`src/rtl/game_pkg.sv`:
```
`default_nettype none
// ============================================================================
//  Module      : game_pkg
//  Description : Shared game constants for the alien laser datapath: screen
//                edges, spaceship geometry, alien and laser sizes, colours and
//                the slot state encoding. Also holds a small helper that tests
//                |a - b| <= r without unsigned wrap.
//  Ports       : (package, none)
//  Options     : none here; see alien_laser_bank for ALIEN_LASER_LFSR_EN.
//  Revision    : 1.0  initial release
// ============================================================================
package game_pkg;

    localparam int COORD_W = 11;

    // Compare constants are 12 bits so that coordinate arithmetic can be
    // done one bit wider than the 11-bit coordinates and never wraps.
    localparam logic [11:0] SCREEN_LEFT        = 12'd0;
    localparam logic [11:0] SCREEN_RIGHT       = 12'd640;
    localparam logic [11:0] SCREEN_TOP         = 12'd60;
    localparam logic [11:0] SCREEN_BOTTOM      = 12'd480;
    localparam logic [11:0] SPACESHIP_TOP      = 12'd420;
    localparam logic [11:0] SPACESHIP_HALF_LEN = 12'd20;
    localparam logic [11:0] LASER_HALF_W       = 12'd1;
    localparam logic [11:0] LASER_HALF_H       = 12'd5;

    localparam logic [COORD_W-1:0] ALIEN_HEIGHT = 11'd16;

    localparam logic [7:0] COLOR_LASER = 8'h3F;
    localparam logic [7:0] COLOR_BLACK = 8'h00;

    localparam logic [1:0] MODE_PLAY = 2'd2;

    typedef enum logic {
        SLOT_IDLE   = 1'b0,
        SLOT_ACTIVE = 1'b1
    } slot_state_e;

    // True when |a - b| <= r, evaluated as (a + r >= b) && (a <= b + r) so
    // no subtraction can underflow.
    function automatic logic abs_within(input logic [11:0] a,
                                        input logic [11:0] b,
                                        input logic [11:0] r);
        return ((a + r) >= b) && (a <= (b + r));
    endfunction

endpackage
`default_nettype wire

```
`src/rtl/alien_laser_slot.sv`:
```
`default_nettype none
// ============================================================================
//  Module      : alien_laser_slot
//  Description : One alien laser: IDLE/ACTIVE state, registered centre
//                coordinates, retire decision (bottom, ship, player shot,
//                barrier) and the per-pixel hit test.
//  Ports       : clk, rst (async, active-low), clear (sync), tick (frame),
//                spawn + spawn_x/spawn_y (alien centre), ship/shot/barrier
//                hit inputs, pix_x/pix_y (VGA pixel);
//                outputs active, x, y, pix_hit.
//  Revision    : 1.0  initial release
// ============================================================================
module alien_laser_slot
    import game_pkg::*;
#(
    parameter int LASER_STEP = 1
) (
    input  logic               clk,
    input  logic               rst,
    input  logic               clear,
    input  logic               tick,
    input  logic               spawn,
    input  logic [COORD_W-1:0] spawn_x,
    input  logic [COORD_W-1:0] spawn_y,
    input  logic [COORD_W-1:0] ship_x,
    input  logic [COORD_W-1:0] shot_x,
    input  logic [COORD_W-1:0] shot_y,
    input  logic               shot_active,
    input  logic               barr_hit,
    input  logic [COORD_W-1:0] pix_x,
    input  logic [9:0]         pix_y,
    output logic               active,
    output logic [COORD_W-1:0] x,
    output logic [COORD_W-1:0] y,
    output logic               pix_hit
);

    localparam logic [COORD_W-1:0] c_step = COORD_W'(LASER_STEP);

    slot_state_e        state_q, state_d;
    logic [COORD_W-1:0] x_q, x_d;
    logic [COORD_W-1:0] y_q, y_d;

    logic [11:0] w_x, w_y;
    logic        w_hit_bottom, w_hit_ship, w_hit_shot, w_retire;

    assign w_x = {1'b0, x_q};
    assign w_y = {1'b0, y_q};

    assign w_hit_bottom = (w_y + {1'b0, c_step}) >= SCREEN_BOTTOM;
    assign w_hit_ship   = (w_y >= SPACESHIP_TOP)
                       && abs_within(w_x, {1'b0, ship_x}, SPACESHIP_HALF_LEN);
    // y >= shot_y - 5 rewritten as y + 5 >= shot_y to stay unsigned-safe.
    assign w_hit_shot   = shot_active
                       && ((w_y + LASER_HALF_H) >= {1'b0, shot_y})
                       && abs_within(w_x, {1'b0, shot_x}, LASER_HALF_W);
    assign w_retire     = w_hit_bottom || w_hit_ship || w_hit_shot || barr_hit;

    always_comb begin
        state_d = state_q;
        x_d     = x_q;
        y_d     = y_q;
        if (clear) begin
            state_d = SLOT_IDLE;
            x_d     = '0;
            y_d     = '0;
        end else if (tick) begin
            if (state_q == SLOT_ACTIVE) begin
                if (w_retire) begin
                    state_d = SLOT_IDLE;
                    x_d     = '0;
                    y_d     = '0;
                end else begin
                    y_d = y_q + c_step;
                end
            end else if (spawn) begin
                // Laser leaves from the bottom edge of the alien sprite.
                state_d = SLOT_ACTIVE;
                x_d     = spawn_x;
                y_d     = spawn_y + (ALIEN_HEIGHT >> 1);
            end
        end
    end

    always_ff @(posedge clk or negedge rst) begin
        if (!rst) begin
            state_q <= SLOT_IDLE;
            x_q     <= '0;
            y_q     <= '0;
        end else begin
            state_q <= state_d;
            x_q     <= x_d;
            y_q     <= y_d;
        end
    end

    assign active  = (state_q == SLOT_ACTIVE);
    assign x       = x_q;
    assign y       = y_q;
    assign pix_hit = active
                  && abs_within({1'b0, pix_x}, w_x, LASER_HALF_W)
                  && abs_within({2'b00, pix_y}, w_y, LASER_HALF_H);

endmodule
`default_nettype wire

```
`src/rtl/alien_laser_bank.sv`:
```
`default_nettype none
// ============================================================================
//  Module      : alien_laser_bank
//  Description : Bank of downward alien lasers, one slot per alien column.
//                Once per frame (pixel 0,0 in play mode) it advances/retires
//                the active lasers and, every fire period, spawns at most one
//                new laser from the first idle slot whose alien is alive.
//  Ports       : clk, rst (async, active-low), restart (sync clear), mode,
//                xCoord/yCoord (VGA pixel), alien_xCoord/alien_yCoord/
//                alien_alive, spaceship_xCoord, shot_xCoord/shot_yCoord/
//                shot_active, barr_hit;
//                outputs alien_laser_xCoord/alien_laser_yCoord (packed,
//                11 bits per slot), rgb (registered), is_alien_laser.
//  Options     : ALIEN_LASER_LFSR_EN - randomised scan start and fire period
//                from an 8-bit Galois LFSR; undefined = round-robin, fixed
//                period.
//  Revision    : 1.0  initial release
// ============================================================================
module alien_laser_bank
    import game_pkg::*;
#(
    parameter int NUM_LASERS  = 12,
    parameter int FIRE_PERIOD = 60,
    parameter int LASER_STEP  = 1
) (
    input  logic                          clk,
    input  logic                          rst,
    input  logic                          restart,
    input  logic [1:0]                    mode,
    input  logic [COORD_W-1:0]            xCoord,
    input  logic [9:0]                    yCoord,
    input  logic [COORD_W*NUM_LASERS-1:0] alien_xCoord,
    input  logic [COORD_W*NUM_LASERS-1:0] alien_yCoord,
    input  logic [NUM_LASERS-1:0]         alien_alive,
    input  logic [COORD_W-1:0]            spaceship_xCoord,
    input  logic [COORD_W-1:0]            shot_xCoord,
    input  logic [COORD_W-1:0]            shot_yCoord,
    input  logic                          shot_active,
    input  logic [NUM_LASERS-1:0]         barr_hit,
    output logic [COORD_W*NUM_LASERS-1:0] alien_laser_xCoord,
    output logic [COORD_W*NUM_LASERS-1:0] alien_laser_yCoord,
    output logic [7:0]                    rgb,
    output logic                          is_alien_laser
);

    localparam int             c_ptr_w  = (NUM_LASERS > 1) ? $clog2(NUM_LASERS) : 1;
    localparam logic [7:0]     c_reload = 8'(FIRE_PERIOD - 1);

    logic [7:0]            cnt_q, cnt_d;
    logic [c_ptr_w-1:0]    ptr_q, ptr_d;
    logic [7:0]            rgb_q, rgb_d;

    logic                  w_clear, w_tick, w_attempt, w_found;
    logic [c_ptr_w-1:0]    w_start, w_pick;
    logic [NUM_LASERS-1:0] w_active, w_pix_hit, w_spawn_sel;

`ifdef ALIEN_LASER_LFSR_EN
    localparam logic [7:0] c_lfsr_seed = 8'hA5;
    // Right-shifting Galois form of x^8 + x^6 + x^5 + x^4 + 1.
    localparam logic [7:0] c_lfsr_taps = 8'hB8;

    logic [7:0] lfsr_q, lfsr_d;

    assign w_start = c_ptr_w'(lfsr_q % 8'(NUM_LASERS));
`else
    assign w_start = ptr_q;
`endif

    assign w_clear   = restart || (mode != MODE_PLAY);
    assign w_tick    = (xCoord == '0) && (yCoord == '0) && (mode == MODE_PLAY);
    assign w_attempt = w_tick && (cnt_q == 8'd0);

    // Wrap-around scan from w_start for the first idle slot with a live
    // alien. Slots retiring on this tick are still ACTIVE here, so they
    // cannot be picked again in the same frame.
    always_comb begin
        int idx;
        w_found = 1'b0;
        w_pick  = '0;
        for (int k = 0; k < NUM_LASERS; k++) begin
            idx = int'(w_start) + k;
            if (idx >= NUM_LASERS) begin
                idx = idx - NUM_LASERS;
            end
            if (!w_found && !w_active[idx] && alien_alive[idx]) begin
                w_found = 1'b1;
                w_pick  = c_ptr_w'(idx);
            end
        end
    end

    always_comb begin
        w_spawn_sel = '0;
        if (w_attempt && w_found && !w_clear) begin
            w_spawn_sel[w_pick] = 1'b1;
        end
    end

    always_comb begin
        cnt_d = cnt_q;
        ptr_d = ptr_q;
        rgb_d = is_alien_laser ? COLOR_LASER : COLOR_BLACK;
`ifdef ALIEN_LASER_LFSR_EN
        lfsr_d = lfsr_q;
`endif
        if (w_clear) begin
            cnt_d = c_reload;
            ptr_d = '0;
            rgb_d = COLOR_BLACK;
`ifdef ALIEN_LASER_LFSR_EN
            lfsr_d = c_lfsr_seed;
`endif
        end else if (w_tick) begin
`ifdef ALIEN_LASER_LFSR_EN
            lfsr_d = (lfsr_q >> 1) ^ (lfsr_q[0] ? c_lfsr_taps : 8'h00);
`endif
            if (cnt_q == 8'd0) begin
`ifdef ALIEN_LASER_LFSR_EN
                cnt_d = 8'(FIRE_PERIOD / 2) + {3'b000, lfsr_q[4:0]};
`else
                cnt_d = c_reload;
`endif
                if (w_found) begin
                    if (int'(w_pick) == NUM_LASERS - 1) begin
                        ptr_d = '0;
                    end else begin
                        ptr_d = w_pick + c_ptr_w'(1);
                    end
                end
            end else begin
                cnt_d = cnt_q - 8'd1;
            end
        end
    end

    always_ff @(posedge clk or negedge rst) begin
        if (!rst) begin
            cnt_q <= c_reload;
            ptr_q <= '0;
            rgb_q <= COLOR_BLACK;
        end else begin
            cnt_q <= cnt_d;
            ptr_q <= ptr_d;
            rgb_q <= rgb_d;
        end
    end

`ifdef ALIEN_LASER_LFSR_EN
    always_ff @(posedge clk or negedge rst) begin
        if (!rst) begin
            lfsr_q <= c_lfsr_seed;
        end else begin
            lfsr_q <= lfsr_d;
        end
    end
`endif

    generate
        for (genvar i = 0; i < NUM_LASERS; i++) begin : g_slot
            alien_laser_slot #(
                .LASER_STEP (LASER_STEP)
            ) u_slot (
                .clk         (clk),
                .rst         (rst),
                .clear       (w_clear),
                .tick        (w_tick),
                .spawn       (w_spawn_sel[i]),
                .spawn_x     (alien_xCoord[COORD_W*i +: COORD_W]),
                .spawn_y     (alien_yCoord[COORD_W*i +: COORD_W]),
                .ship_x      (spaceship_xCoord),
                .shot_x      (shot_xCoord),
                .shot_y      (shot_yCoord),
                .shot_active (shot_active),
                .barr_hit    (barr_hit[i]),
                .pix_x       (xCoord),
                .pix_y       (yCoord),
                .active      (w_active[i]),
                .x           (alien_laser_xCoord[COORD_W*i +: COORD_W]),
                .y           (alien_laser_yCoord[COORD_W*i +: COORD_W]),
                .pix_hit     (w_pix_hit[i])
            );
        end
    endgenerate

    assign is_alien_laser = |w_pix_hit;
    assign rgb            = rgb_q;

endmodule
`default_nettype wire

```
`config.mk`:
```
export PLATFORM = asap7
export DESIGN_NAME = alien_laser_bank
export DESIGN_NICKNAME = d
export VERILOG_FILES = /design/src/rtl/game_pkg.sv /design/src/rtl/alien_laser_slot.sv /design/src/rtl/alien_laser_bank.sv
export SDC_FILE = /design/constraint.sdc
export NUM_CORES = 2
export LEC_CHECK = 0
export ABC_AREA = 0
export BUFFER_PORTS_ARGS = -buffer_cell BUFx4_ASAP7_75t_R
export CAP_MARGIN = 20
export CORE_MARGIN = 1
export CORE_UTILIZATION = 35
export CORNER = BC
export CTS_CLUSTER_SIZE = 25
export DETAILED_ROUTE_END_ITERATION = 12
export PLACE_DENSITY = 0.52
export SYNTH_ARGS = -nofsm -noshare
export SYNTH_HDL_FRONTEND = slang
export SYNTH_SLANG_ARGS = --single-unit
```
`constraint.sdc`:
```
# times in ps, capacitances in fF
create_clock -name clk -period 540 [get_ports clk]
set_clock_uncertainty 20 [all_clocks]
set_input_delay 81 -clock clk [delete_from_list [all_inputs] [get_ports clk]]
set_output_delay 81 -clock clk [all_outputs]
set_load 2 [all_outputs]
```
# Word level (Yosys, flattened, before mapping)
# Cells that the tools add are included.
[word_totals]
latchBits = 0
memories = 0
mem_bits_ro = 0
ff_bits = 296
in_bits = 348
ramBits = 0
[op_classes]
shift = 0
mux = 301
mul = 0
n_addsub = 101
n_div = 0
n_bitwise = 0
reduce_logical = 242
n_lt_le_gt_ge = 158
n_eq_ne = 15
[ops]
columns = ["operator", "count"]
rows = [
  ["$mux W11", 120],
  ["$ge A12 B11 Y1", 60],
  ["$le A11 B12 Y1", 36],
  ["$lt A32 B6 Y1 const B", 12],
  ["$mux W32", 12],
  ["$add A11 B1 Y12 const B", 26],
  ["$add A11 B5 Y12 const B", 13],
  ["$add A11 B3 Y12 const B", 12],
  ["$ge A12 B9 Y1 const B", 12],
  ["$le A10 B12 Y1", 12],
  ["$logic_and A1 B1 Y1", 137],
  ["$add A11 B1 Y11 const B", 12],
  ["$add A11 B4 Y11 const B", 12],
  ["$ge A11 B9 Y1 const B", 12],
  ["$mux W1", 121],
  ["$bmux W1 S4", 24],
  ["$mux W4", 17],
  ["$sub A5 B4 Y6 const B", 11],
  ["$ge A5 B4 Y1 const B", 11],
  ["$reduce_and A3 Y1", 13],
  ["$logic_or A1 B1 Y1", 37],
  ["$ne A3 B3 Y1 const B", 12],
  ["$reduce_bool A3 Y1", 12],
  ["$logic_not A1 Y1", 24],
  ["24 further kinds", 47],
]

# Depth between registers and ports, before layout
[depth]
depth_word = 61
depth_mapped = 19

# By module
# From an unflattened synthesis, not the netlist that was laid out.
[hier_totals]
hier_cells = 9036
area_unflattened_um2 = 1024.755
[by_module_without_submodules]
columns = ["module", "cells_per_inst", "area_each_um2", "n_inst"]
rows = [
  ["alien_laser_slot (g_slot[0].u_slot ...)", 720, 81.444, 11],
  ["alien_laser_slot (g_slot[9].u_slot)", 651, 75.349, 1],
  ["alien_laser_bank", 465, 53.523, 1],
]

# Least setup slack after synthesis
# No wires, ideal clock.
[synth_path]
path_kind = "input-to-output"
start = "in yCoord[1]"
end = "out is_alien_laser"
n_path_buf = 4
stages = 14
arrival_time_ps = 397.9
setup_slack_ps = 41.1
cell_sequence = "BUFx2 > AO21x1 > BUFx2 > AND4x1 > XNOR2x2 > BUFx2 > BUFx2 > AOI211x1 > OR4x1 > MAJx2 > OA21x2 > OR5x1 > AND5x1 > NAND2x1"
[synth_via]
elab_chain_cells = 5
[synth_rtl]
columns = ["item", "line", "source"]
rows = [
  ["start: declaration", "alien_laser_bank.sv:31", "input logic [9:0] yCoord,"],
  ["$add A10 B3 Y11", "game_pkg.sv:44", "return ((a + r) >= b) && (a <= (b + r));"],
  ["$ge A12 B11 Y1", "game_pkg.sv:44", ""],
  ["$logic_and A1 B1 Y1", "game_pkg.sv:44", ""],
  ["$logic_and A1 B1 Y1", "alien_laser_slot.sv:102", "&& abs_within({2'b00, pix_y}, w_y, LASER_HALF_H);"],
  ["$reduce_or A12 Y1 *", "alien_laser_bank.sv:185", "assign is_alien_laser = |w_pix_hit;"],
  ["end: declaration", "alien_laser_bank.sv:43", "output logic is_alien_laser"],
]
# Every way passes the cells marked *; elsewhere a longest branch is shown, timed or not.

# Worst setup path after layout
[layout_path]
start = "reg g_slot[3].u_slot.x_q[2]"
end = "out is_alien_laser"
[layout_via]
elab_chain_cells = 6
[layout_rtl]
columns = ["item", "line", "source"]
rows = [
  ["start: declaration", "alien_laser_slot.sv:41", "logic [COORD_W-1:0] x_q, x_d;"],
  ["start signal: assignment", "alien_laser_slot.sv:88", "x_q <= '0;"],
  ["start signal: assignment", "alien_laser_slot.sv:92", "x_q <= x_d;"],
  ["$add A11 B1 Y12", "game_pkg.sv:44", ""],
  ["$le A11 B12 Y1", "game_pkg.sv:44", ""],
  ["$logic_and A1 B1 Y1 *", "game_pkg.sv:44", ""],
  ["$logic_and A1 B1 Y1 *", "alien_laser_slot.sv:101", "&& abs_within({1'b0, pix_x}, w_x, LASER_HALF_W)"],
  ["$logic_and A1 B1 Y1 *", "alien_laser_slot.sv:102", ""],
  ["$reduce_or A12 Y1 *", "alien_laser_bank.sv:185", ""],
]
# Marked as above.

==> impl_metrics.tcl <==
set metrics [dict create \
    crit_buf_inv 2 \
    drc 0 \
    dpl_cell_area_sq_um 842 \
    fin_crit_sh_pct 103 \
    vias 78800 \
    final_hold_viol_count 0 \
    h-tree-depth 1 \
    yosysSeqAreaShare_pct 14.3 \
    fp.dieH_microns 48.8 \
    drt-wirelength-per-cell_microns 4.24 \
    cpMaxStageDelayCell "DFFASRHQNx1" \
    synthCells 6638 \
    cp-end-kind "output pin" \
    grt_max_degree 57 \
    numCtsBuffers 20 \
    avgSynthCellArea_sq_um 0.115 \
    synth_top_area_share_pct 14.3 \
    core_sq_mm 0.00218 \
    fin_setup_tns_ps -16.9 \
    ir_drop_mv 3.46 \
    portBuffers 618 \
    rsz0062_at_grt "true" \
    layout_common_cells "616 x BUFx4, 598 x AO21x1, 465 x INVx1" \
    clock_sinks 289 \
    via_per_inst 9.98 \
    finalCoreUtilization_pct 39.7 \
    clk_pin_slew_ps 13 \
    finalPower_mw 2.80 \
    status "complete, but fails checks" \
    hpwlAfterDp_microns 26400 \
    syn2layout_area_growth_pct 13.0 \
    power_density_mw_per_mm2 3240 \
    hold_slack_ps 13.6 \
    final_common_cell "BUFx4" \
    synth_warnings 1 \
    insertion_delay_ps 80 \
    synthTopCellsByArea "DFFASRHQNx1 14%, BUFx2 6.9%, AO21x1 6.8%" \
    drive_gt1_share_pct 45.9 \
    path_class "reg2out" \
    drv_cap 0 \
    clockBufferDepth 3 \
    start_util_pct 35.1 \
    yosysUniqueCellTypes 57 \
    path_common_cell "OA211x2" \
    crit_family "compound AO/OA/AOI/OAI gates" \
    timing.slew.headroom_pct 28.1 \
    ys_ff_latch 289 \
    grt_overflow_total 0 \
    period_minus_slack_ps 557 \
    crit_path_start_kind "flop" \
    rows 173 \
    slew_viol_final 0 \
    post-place-ws_ps -4.23 \
    die_area_sq_mm 0.00238 \
    p_leak_nw 571 \
    setup_violations 1 \
    fp.dieW_microns 48.8 \
    slowest_delay_ps 47 \
    cts_tree "built" \
    placedCellCount 7684 \
    layoutNonFillerInstCount 7892 \
    setup_slack_ps -16.9 \
    gp_congestion 0.661 \
    grt_pass1_vias 63900 \
    fmax_mhz 1800 \
    worst_ep_required_time_ps 439 \
    root_buffer "BUFx16f" \
    final_nets 7793 \
    tightest_slew_ps 230 \
    hp-class "in2reg" \
    routed_wl_microns 33500 \
    final_area_sq_um 866 \
    violations "setup timing" \
    yosysTopAreaCell "DFFASRHQNx1" \
    ant_nets 0 \
    antennaDiodeCount 0 \
    first_iter_violations 2225 \
    worstPathArrival_ps 456 \
    grt_pass1_wl_microns 45300 \
    dr.pass1.iters 7 \
    num_io_pins 621 \
    netlist_area_sq_um 766 \
    gr-usage-all-layers_pct 15.9 \
    path_cells "BUFx4f > OR3x1 > OR3x1 > OA211x2 > OA31x2 > OA211x2 > OA211x2 > OR5x1 > AO211x2 > OA31x2 > AND5x1 > AND5x2 > NAND2x2 > BUFx6f" \
    worstPathMaxFanout 20 \
]
[cells by family after synthesis]
kind of cell / share of synthesized area, %
buffers and inverters: 10.0
AOI/OAI and AO/OA: 42.9
other: 0.0114
adders and majority gates: 3.05
xor gates and xnor gates: 6.43
and+or+nand+nor: 23.3
DFF: 14.3
[layer usage]
metal | track usage, % | part of all wire (%) | wire length [microns]
M2 | 36.5 | 36 | 11900
M5 | 3.45 | 3.7 | 1250
M4 | 7.44 | 16 | 5200
M7 | 0.0463 | 0.033 | 11
M6 | 0.0903 | 0.093 | 31
M3 | 30.4 | 45 | 15100
[sequential cells by signal (all words and copies together) (netlist names)]
name and flops:
cnt_q 8, g_slot.u_slot.active 12, g_slot.u_slot.x 132, g_slot.u_slot.y 132, ptr_q 4, rgb 1
[path summary, 6_finish.rpt]
path                                       startpoint                endpoint  slack [ps]  cells past startpoint
worst max-delay path            g_slot[3].u_slot.x[2]          is_alien_laser         -17                     14
worst min-delay path                  alien_xCoord[6]   g_slot[0].u_slot.x[6]          14                      2
worst max register to register               ptr_q[1]   g_slot[0].u_slot.x[6]           9                     16
worst min register to register               cnt_q[7]                cnt_q[7]          24                      1
max in group asynchronous                         rst  g_slot[0].u_slot.x[10]         369                      4
min in group asynchronous                         rst  g_slot[11].u_slot.x[8]          21                      3
[Yosys cell counts (all sizes together)]
library cell,instances
AO32,179
AO33,9
AND2,280
OR4,113
OR3,409
INV,468
DFFASRHQN,289
OAI22,57
AO31,18
AO22,300
AO221,208
AO211,31
AO222,29
BUF,753
AO21,605
XNOR2,230
OA211,255
AOI22,48
OA31,34
OA221,4
AND3,268
XOR2,77
AOI221,25
OA22,117
NAND2,210
OR5,38
AND4,113
OR2,244
AOI211,31
OA222,67
OA33,35
OA21,456
NAND3,23
NOR3,20
TIEHI,1
NOR2,201
AOI21,87
AND5,25
MAJ,178
TIELO,1
OAI21,102
[power breakdown]
part / switching, mW / total (mW) / internal (mW)
logic: 0.706 / 1.37 / 0.663
registers: 0.0546 / 0.557 / 0.502
clock network: 0.380 / 0.877 / 0.497
total: 1.14 / 2.80 / 1.66
[layout make-up]
| cell class | count | area, sq um |
|---|---|---|
| clock inverters | 16 | 2.68 |
| flip-flops and latches | 289 | 110 |
| fillers | 11500 | 1320 |
| tie cells | 291 | 12.7 |
| clock buffers | 20 | 8.40 |
| inverters | 468 | 20.6 |
| well taps | 433 | 12.6 |
| repair buffers | 1249 | 119 |
| multi-input cells | 5126 | 580 |
[timing repair]
item / in CTS / in global routing
hold buffers: 161 / 0
setup buffers: 6 / 5
setup endpoints to repair: 1 / 1
pin swaps: 6 / 4
resized for setup: 9 / 2
hold endpoints to repair: 158 / 0
Note: power is estimated with default switching activity, not from simulation.
